==> config.mk <==
export PLATFORM = asap7
export DESIGN_NAME = kronos_hazard_ctrl
export DESIGN_NICKNAME = d
export VERILOG_FILES = /design/src/rtl/kronos_hazard_ctrl.sv
export SDC_FILE = /design/constraint.sdc
export NUM_CORES = 1
export LEC_CHECK = 0
export BUFFER_PORTS_ARGS = -buffer_cell BUFx2_ASAP7_75t_R
export CORE_ASPECT_RATIO = 0.5
export CORE_UTILIZATION = 63
export CORNER = BC
export CTS_BUF_LIST = BUFx16f_ASAP7_75t_R
export CTS_CLUSTER_SIZE = 40
export DETAILED_ROUTE_END_ITERATION = 8
export HOLD_SLACK_MARGIN = 3.0
export PLACE_DENSITY = 0.95
export SKIP_LAST_GASP = 1
export SLEW_MARGIN = 5
export SYNTH_ARGS = -nofsm -noshare
export SYNTH_HDL_FRONTEND = slang
export SYNTH_SLANG_ARGS = --single-unit
==> constraint.sdc <==
# times in ps, capacitances in fF
create_clock -name clk -period 550 [get_ports clk]
set_input_delay 27.5 -clock clk [delete_from_list [all_inputs] [get_ports clk]]
set_output_delay 27.5 -clock clk [all_outputs]
set_load 0.5 [all_outputs]
==> src/rtl/kronos_hazard_ctrl.sv <==
`default_nettype none
// ============================================================================
//  Module      : kronos_hazard_ctrl
//  Description : Register scoreboard and ID-stage stall controller. Tracks
//                architectural registers with a write in flight between ID
//                issue and WB retire, and stalls ID on RAW/WAW hazards or
//                when the in-flight write budget is used up.
//  Options     : KRONOS_HCU_WB_BYPASS_EN - a register retiring in the current
//                cycle is treated as not busy (ID forwards the WB data), and
//                the slot it frees counts toward the write budget at once.
//  Revision    : 1.0 - initial release
// ============================================================================
module kronos_hazard_ctrl #(
    parameter int MAX_INFLIGHT = 3,
    parameter int CNT_W        = $clog2(MAX_INFLIGHT + 1)
) (
    input  logic             clk,
    input  logic             rst,
    input  logic             id_vld,
    input  logic             ex_rdy,
    input  logic [4:0]       id_rs1,
    input  logic             id_rs1_use,
    input  logic [4:0]       id_rs2,
    input  logic             id_rs2_use,
    input  logic [4:0]       id_rd,
    input  logic             id_rd_write,
    input  logic             regwr_en,
    input  logic [4:0]       regwr_sel,
    input  logic             flush,
    output logic             stall,
    output logic             issue,
    output logic [31:0]      pending,
    output logic [CNT_W-1:0] inflight,
    output logic             sb_err
);

    localparam logic [CNT_W-1:0] MAX_CNT = CNT_W'(MAX_INFLIGHT);
    localparam logic [CNT_W-1:0] ONE_CNT = CNT_W'(1);

    logic [31:0]      pend_q;
    logic [CNT_W-1:0] cnt_q;
    logic             err_q;

    logic [31:0]      pend_nxt;
    logic [CNT_W-1:0] cnt_nxt;
    logic [31:0]      busy_vec;
    logic [31:0]      retire_onehot;
    logic             retire_hit;
    logic             retire_ok;
    logic             rd_real;
    logic             raw;
    logic             waw;
    logic             full;
    logic             set_en;
    logic             err_set;

    // Retire-side decode: a real retire targets a non-zero register, and it
    // is legal only if that register is actually pending.
    always_comb begin
        retire_hit    = regwr_en & (regwr_sel != 5'd0);
        retire_onehot = retire_hit ? (32'd1 << regwr_sel) : 32'd0;
        retire_ok     = retire_hit & pend_q[regwr_sel];
    end

    // Hazard detection and issue decision; x0 is never busy because
    // pend_q[0] is held at zero.
    always_comb begin
`ifdef KRONOS_HCU_WB_BYPASS_EN
        busy_vec = pend_q & ~retire_onehot;
`else
        busy_vec = pend_q;
`endif
        rd_real = id_rd_write & (id_rd != 5'd0);
        raw     = (id_rs1_use & busy_vec[id_rs1]) | (id_rs2_use & busy_vec[id_rs2]);
        waw     = rd_real & busy_vec[id_rd];
`ifdef KRONOS_HCU_WB_BYPASS_EN
        full    = rd_real & (cnt_q == MAX_CNT) & ~retire_ok;
`else
        full    = rd_real & (cnt_q == MAX_CNT);
`endif
        stall   = id_vld & (raw | waw | full);
        issue   = id_vld & ex_rdy & ~stall;
        set_en  = issue & rd_real;
    end

    // Next scoreboard and counter values; a same-register set and clear
    // leaves the bit set, and the count only moves on an unbalanced update.
    always_comb begin
        pend_nxt = pend_q & ~retire_onehot;
        if (set_en) begin
            pend_nxt[id_rd] = 1'b1;
        end
        pend_nxt[0] = 1'b0;

        cnt_nxt = cnt_q;
        err_set = retire_hit & ~pend_q[regwr_sel];
        if (set_en && !retire_ok) begin
            if (cnt_q == MAX_CNT) begin
                err_set = 1'b1;
            end else begin
                cnt_nxt = cnt_q + ONE_CNT;
            end
        end else if (retire_ok && !set_en) begin
            if (cnt_q == '0) begin
                err_set = 1'b1;
            end else begin
                cnt_nxt = cnt_q - ONE_CNT;
            end
        end
    end

    // State registers; flush wipes the scoreboard and suppresses the error
    // check on the flushing instruction's own retire.
    always_ff @(posedge clk or posedge rst) begin
        if (rst) begin
            pend_q <= 32'd0;
            cnt_q  <= '0;
            err_q  <= 1'b0;
        end else if (flush) begin
            pend_q <= 32'd0;
            cnt_q  <= '0;
        end else begin
            pend_q <= pend_nxt;
            cnt_q  <= cnt_nxt;
            if (err_set) begin
                err_q <= 1'b1;
            end
        end
    end

    assign pending  = pend_q;
    assign inflight = cnt_q;
    assign sb_err   = err_q;

endmodule
`default_nettype wire

==> metrics.yaml, run 1 <==
drv_cap: 0
worst_setup_path_start_kind: "register"
vias: 4917
gp_congestion: 0.6654
synth-async-reset-ratio: 1.000
clockRootBuffer: "BUFx16f"
area_growth_pct: 13.21
dr.first_iter.drc_count: 245
ir_worst_vdd_v: 0.003246
clock_path_buffers: 2
max_stage_delay_ps: 60
p_leak_nw: 34.30
pwr-share-seq: 0.215
die-area_sq_um: 123.3
critPathLaunch: "pending[7]$_DFF_PP0_"
ctsResizeCount: 0
nNetsFinal: 561
placed_cell_area_sq_um: 56.07
layout-drive-gt1-share: 0.3246
diodes: 0
crit_slowest_cell: "DFFASRHQNx1"
synth_seq_cells: 34
die_w_um: 14.74
switchingPower_uw: 81.68
cp.required_ps: 523
coreArea_sq_um: 78.80
cts_setup_buffers: 0
final_cell_mix: "INVx1, BUFx2, NAND2x1"
min_path_type: "primary input to register"
crit_path_frequent_cell: "OA211x2"
final.fill_count: 387
rsz0062_at_grt: "false"
yosys-top-cells-area: "DFFASRHQNx1, OA211x2, NAND2x1"
p_sw_frac: 0.3333
maxSlewHeadroom: 0.3174
hold_start: "flush"
cp_max_fo: 10
crit_family: "compound AO/OA/AOI/OAI gates"
crit_arrival_ps: 273
cts.clk_slew.worst_paths_ps: 8
intPower_uw: 163.4
synth_flop_cell: "DFFASRHQNx1"
power_density_nw_per_um2: 4237
final_hold_viol_count: 0
synth_area_per_cell_sq_um: 0.1115
num_rows: 23
post-route-period-util: 0.5469
grt_pass1_vias: 4160
cts-htree-levels: 2
grt_usage: 0.1424
yosys_warnings: 1
grt_max_degree: 36
cts_tree: "built"
synth_cells: 458
tightest_slew_ps: 218.4
yosys.area.top_type_share: 0.2523
dp_hpwl_mm: 1.086
ant_nets: 0
skew_ps: 2.619
status: "complete, no violations"
finalSetupTns_ps: 0
fmax_ghz: 3.324
yosysSeqAreaShare: 0.2523
path_buf_inv: 1
cts_hold_buf: 0
pwr-share-comb: 0.277
cts.sinks: 34
die_height_um: 8.368
grt_pass1_wl_mm: 2.161
avgRoutedWirePerCell_um: 2.528
vias_per_cell: 8.492
io_buffers: 64
criticalPathCategory: "register to output port"
fin_area_sq_um: 57.84
ioPinCount: 66
numCtsBuffers: 5
wirelength_mm: 1.464
rr_startpoint: "pending[7]$_DFF_PP0_"
layout_commonest_cell: "INVx1"
p_clk_frac: 0.508
crit_chain: "NAND2x1, OA211x2, OA21x2, OR4x1, OA211x2, AOI21x1, AND4x1, BUFx2"
yosysUniqueCellTypes: 33
grt-ovfl-total: 0
start_util: 0.6483
post-route-min-period_ps: 300.8
synth_area_sq_um: 51.09
dr.pass1.iters: 4
crit_path_end_kind: "output port"
post-route-drc-count: 0
yosys.area.top_type: "DFFASRHQNx1"
drv_slew: 0
setup_violations: 0
insertion_delay_ps: 31
Yosys cell counts (4+ instances only):
cell and number:
AND2x2 32, AND3x1 32, AND4x1 12, AO21x1 22, AO221x1 5, AO32x1 24
AOI21x1 4, BUFx2 27, DFFASRHQNx1 34, INVx1 67, NAND2x1 62, NOR2x1 21
OA211x2 47, OA21x2 15, OR3x1 20, OR4x1 6, OR5x1 5
routing by layer:
metal  vias to the layer above  routed length (um)  track usage
M7                           -                   0            0
M6                           0                   0            0
M5                           2                  49      0.02877
M4                          68                 339      0.06843
M3                         634                 657       0.2709
M2                        2458                 417       0.3296
M1                        1755                   -            -
state kept, by name, summed over array words and instances, names as in the netlist:
signal    flops
pending      31
inflight      2
sb_err        1
final timing paths:
check / to / slack [ps] / depth (start not counted)
worst max-delay path: issue / 249 / 8
worst min-delay path: pending[22]$_DFF_PP0_ / 36 / 4
worst max register to register: pending[26]$_DFF_PP0_ / 265 / 8
worst min register to register: sb_err$_DFFE_PP0P_ / 49 / 2
max in group asynchronous: pending[18]$_DFF_PP0_ / 464 / 2
min in group asynchronous: pending[4]$_DFF_PP0_ / 48 / 2
layout make-up:
cell class	count	area, sq um	area share
multi-input cells	325	32.72	0.5657
inverters	67	2.931	0.05067
tie cells	35	1.531	0.02647
flip-flops and latches	34	12.89	0.2228
repair buffers	64	4.666	0.08067
well taps	46	1.341	0.02319
clock buffers	5	1.604	0.02773
clock inverters	3	0.1604	0.002773
logic make-up after synthesis:
kind of cell	Yosys count	synth area share
AND/OR/NAND/NOR	195	0.3456
AO/OA/AOI/OAI	130	0.2948
buffers and inverters	97	0.1056
flip-flops	34	0.2523
other	2	0.001712
metrics by stage:
step | power (mW) | utilization | worst slack [ps] | instances | hold WS [ps]
final | 0.2451 | 0.7340 | 249.2 | 579 | 36.27
after global routing | 0.2498 | 0.7340 | 245.0 | 579 | 36.46
after CTS | 0.2437 | 0.7340 | 254.8 | 579 | 35.19
after detailed placement | 0.1198 | 0.7116 | 255.5 | 571 | 48.96
after global placement | 0.1192 | 0.7116 | 257.6 | 571 | 48.12
after floorplan | 0.1112 | - | 296.1 | 491 | 47.14
power by group through the flow:
| stage | clock network [mW] | logic [mW] | registers, mW |
|---|---|---|---|
| finish | 0.124 | 0.0679 | 0.0527 |
| global route | 0.127 | 0.0699 | 0.0527 |
| CTS | 0.124 | 0.0664 | 0.0527 |
| detailed placement | 0 | 0.0662 | 0.0536 |
| global placement | 0 | 0.0656 | 0.0536 |
| floorplan | 0 | 0.0580 | 0.0532 |
worst register-to-register path: stages, from the launching register on:
cell,delay [ps]
DFFASRHQNx1,60
NAND2x1,11
OA211x2,28
OA21x2,17
OR4x1,24
OA211x2,30
AOI21x1,30
AND4x2,41
AO32x2,27
Note: power is estimated with default switching activity, not from simulation.
==> run 2: changes to the inputs <==
CORE_UTILIZATION = 58   (was 63)
PLACE_DENSITY = 0.93   (was 0.95)
clock period = 300 ps   (was 550 ps; I/O delays follow)
==> metrics.yaml, run 2 (synthesized netlist as in run 1, its figures left out) <==
status: "complete, no violations"
tightest_slew_ps: 225.4
layout_commonest_cell: "INVx1"
dr.first_iter.drc_count: 288
cts_hold_buf: 0
wirelength_mm: 1.517
finalSetupTns_ps: 0
vias: 5019
cp_max_fo: 10
grt-ovfl-total: 0
diodes: 0
crit_path_end_kind: "output port"
ant_nets: 0
coreArea_sq_um: 85.73
nNetsFinal: 569
worst_setup_path_start_kind: "register"
cts_setup_buffers: 0
post-route-period-util: 0.9423
cts_tree: "built"
ir_worst_vdd_v: 0.003767
gp_congestion: 0.6832
num_rows: 24
power_uw: 452.2
dr_wl_m4_um: 345
die_height_um: 8.636
setup_violations: 0
m3_length_um: 651
cp.required_ps: 285
place_ws_ps: 22.67
ctsResizeCount: 0
final_cell_mix: "INVx1, BUFx2, NAND2x1"
wl_m2_um: 431
skew_ps: 2.664
io_buffers: 64
fin_area_sq_um: 58.60
grt_pass1_wl_mm: 2.270
drv_cap: 0
vias_per_cell: 8.521
grt_pass1_vias: 4346
cts.sinks: 34
dr.pass1.iters: 4
power_density_nw_per_um2: 7717
fmax_ghz: 3.538
clock_path_buffers: 2
die_w_um: 15.27
min_path_type: "primary input to register"
layout-drive-gt1-share: 0.3346
rsz0062_at_grt: "false"
clockRootBuffer: "BUFx16f"
dp_hpwl_mm: 1.134
insertion_delay_ps: 32
maxSlewHeadroom: 0.2957
fin_ws_ps: 17.32
grt_usage: 0.1374
die-area_sq_um: 131.9
placed_cell_area_sq_um: 56.83
largest_register_ffs: 31
post-route-min-period_ps: 282.7
final_hold_viol_count: 0
fin_hold_ws_ps: 23.15
criticalPathCategory: "register to output port"
area_growth_pct: 14.70
ioPinCount: 66
start_util: 0.5959
drv_slew: 0
p_leak_nw: 35.08
crit_arrival_ps: 268
cts.clk_slew.worst_paths_ps: 9
grt_max_degree: 36
numCtsBuffers: 5
avgRoutedWirePerCell_um: 2.576
post-route-drc-count: 0
cts-htree-levels: 2
-- run 2: cell count changes in the layout (fill, tap and decap cells not counted) --
cell	change
BUFx3	+8
-- run 2: per-stage QoR --
step | instances | utilization
finish | 589 | 0.6835
global route | 589 | 0.6835
CTS | 589 | 0.6835
detailed placement | 581 | 0.6629
global placement | 581 | 0.6629
floorplan | 491 | -
-- run 2: worst max-delay path, stage by stage (launching register included) --
cell and delay [ps]:
DFFASRHQNx1 63, NAND2x1 9, OA211x2 29, OR3x1 21, OA21x2 17, OA211x2 28
AOI21x1 29, AND4x1 25, BUFx2 13
-- run 2: worst paths after layout --
check	from	end	slack, ps	cells after the start
setup / recovery	pending[15]$_DFF_PP0_	issue	17	8
hold / removal	flush	pending[22]$_DFF_PP0_	23	4
setup reg to reg	pending[15]$_DFF_PP0_	pending[26]$_DFF_PP0_	21	8
hold reg to reg	sb_err$_DFFE_PP0P_	sb_err$_DFFE_PP0P_	49	2
max in group asynchronous	rst	pending[17]$_DFF_PP0_	225	2
min in group asynchronous	rst	pending[24]$_DFF_PP0_	38	2
-- run 2: per-layer routing --
layer,vias to the layer above,part of all wire,track usage
M6,0,0.0073,0
M7,-,0,0
M1,1771,-,-
M3,678,0.43,0.2440
M5,6,0.051,0.03971
M2,2470,0.28,0.3268
M4,94,0.23,0.06493
-- run 2: cell type report --
| cell class | instances | area [sq um] |
|---|---|---|
| Clock buffer | 5 | 1.604 |
| Clock inverter | 3 | 0.1604 |
| Fill cell | 439 | 27.13 |
| Inverter | 67 | 2.931 |
| Multi-Input combinational cell | 325 | 32.72 |
| Sequential cell | 34 | 12.89 |
| Tap cell | 48 | 1.400 |
| Tie cell | 35 | 1.531 |
| Timing Repair Buffer | 72 | 5.365 |
-- run 2: power breakdown --
group	switching [mW]	internal, mW
logic	0.0753	0.0505
clock network	0.0756	0.154
registers	0.00111	0.0955
total	0.152	0.300
==> run 3: changes to the inputs <==
CORE_UTILIZATION = 52   (was 58)
PLACE_DENSITY = 0.89   (was 0.93)
clock period = 240 ps   (was 300 ps; I/O delays follow)
==> metrics.yaml, run 3 (synthesized netlist as in run 1, its figures left out) <==
status: "finished, violations left"
violations: "negative setup slack"
numCtsBuffers: 5
cts_tree: "built"
rsz0062_at_grt: "true"
post-route-min-period_ps: 271.2
fin_hold_ws_ps: 5.905
dp.cells: 660
pwr-share-comb: 0.323
die_height_um: 9.009
grt_usage: 0.1680
dr.pass1.iters: 6
intPower_uw: 396.5
ir_worst_vdd_v: 0.004957
maxSlewHeadroom: 0.6611
vias: 6125
dp_hpwl_mm: 1.322
post-route-period-util: 1.130
fin_ws_ps: -31.22
crit_chain: "BUFx3, NAND2x1, OA211x2, OR3x1, AND3x1, OA211x2, AOI21x1, BUFx3, AND4x2, AO32x2"
final_hold_viol_count: 0
p_sw_frac: 0.3461
final.fill_count: 360
largest_register_ffs: 31
criticalPathCategory: "register to register"
final_cell_mix: "BUFx3, INVx1, NAND2x1, BUFx2, OA211x2"
pwr-share-seq: 0.198
grt_pass1_wl_mm: 2.991
crit_path_end_kind: "register"
gp_congestion: 0.6293
multi_input_comb_area_sq_um: 32.99
crit_family: "compound AO/OA/AOI/OAI gates"
crit_arrival_ps: 289
cp_max_fo: 8
start_util: 0.5412
max_stage_delay_ps: 47
layout_commonest_cell: "BUFx3"
cp.required_ps: 257
coreArea_sq_um: 94.41
min_path_type: "primary input to async pin"
clockRootBuffer: "BUFx16f"
vias_per_cell: 8.916
instances_no_fill: 687
fmax_ghz: 3.687
power_density_nw_per_um2: 8921
layout-drive-gt1-share: 0.4411
cts.clk_slew.worst_paths_ps: 9
area_growth_pct: 33.05
clock_path_buffers: 2
drv_cap: 0
cts-htree-levels: 2
crit_slowest_cell: "DFFASRHQNx1"
wirelength_mm: 2.052
tightest_slew_ps: 108.4
num_rows: 25
die_w_um: 16.02
skew_ps: 2.264
cts.sinks: 34
setup_violations: 36
ioPinCount: 66
placed_cell_area_sq_um: 64.21
drv_slew: 0
insertion_delay_ps: 32
register_area_sq_um: 12.89
finalSetupTns_ps: -871.8
avgRoutedWirePerCell_um: 2.987
grt_pass1_vias: 5426
p_leak_nw: 47.43
worst_setup_path_start_kind: "register"
grt-ovfl-total: 0
nNetsFinal: 666
post-route-drc-count: 0
die-area_sq_um: 144.3
switchingPower_uw: 209.9
path_buf_inv: 2
diodes: 0
fin_area_sq_um: 67.97
grt_max_degree: 35
dr.first_iter.drc_count: 325
p_clk_frac: 0.480
ant_nets: 0
place_ws_ps: -12.15
io_buffers: 64
==> run 3: power by group through the flow <==
stage	sequential [mW]	clock [mW]	combinational [mW]
finish	0.120	0.291	0.196
CTS	0.120	0.288	0.184
detailed placement	0.122	0	0.174
global placement	0.122	0	0.172
floorplan	0.122	0	0.133
global route	0.120	0.295	0.198
==> run 3: final timing paths <==
check	slack [ps]	cells past startpoint	end	from
hold / removal	6	3	pending[23]$_DFF_PP0_	rst
setup / recovery	-31	10	pending[26]$_DFF_PP0_	pending[23]$_DFF_PP0_
setup reg to reg	-31	10	pending[26]$_DFF_PP0_	pending[23]$_DFF_PP0_
min in group clk	24	4	pending[18]$_DFF_PP0_	flush
hold reg to reg	54	2	sb_err$_DFFE_PP0P_	sb_err$_DFFE_PP0P_
max in group asynchronous	212	3	pending[29]$_DFF_PP0_	rst
==> run 3: tightest hold or removal path, cell delays in order <==
cell and delay, ps:
BUFx2 10, INVx1 5, BUFx3 36
==> run 3: cell type report <==
class	instances	share of cell area
tie	35	0.02252
timing repair buffer	168	0.2124
multi-input combinational	326	0.4854
clock buffer	5	0.02360
tap	50	0.02145
clock inverter	2	0.001716
sequential	34	0.1896
inverter	67	0.04333
==> run 3: metrics by stage <==
| step | total power, mW | utilization |
|---|---|---|
| 2_1_floorplan | 0.2551 | - |
| 5_1_grt | 0.6132 | 0.7200 |
| 3_3_place_gp | 0.2935 | 0.6802 |
| 3_5_place_dp | 0.2958 | 0.6802 |
| 6_report | 0.6064 | 0.7200 |
| 4_1_cts | 0.5919 | 0.7171 |
==> run 3: metal layers <==
| layer | track usage | part of all wire | wire (um) | up-vias |
|---|---|---|---|---|
| M1 | - | - | - | 1965 |
| M2 | 0.3336 | 0.24 | 484 | 2904 |
| M3 | 0.3234 | 0.43 | 881 | 1014 |
| M4 | 0.1063 | 0.25 | 522 | 214 |
| M5 | 0.05982 | 0.070 | 143 | 28 |
| M6 | 0 | 0.0093 | 19 | 0 |
| M7 | 0 | 0 | 0 | - |
==> run 3: repair_timing <==
item,in CTS,in global routing
pin swaps,22,10
cloned,1,0
hold buffers,0,0
setup endpoints to repair,35,36
gates resized for setup,6,1
setup buffers,16,3
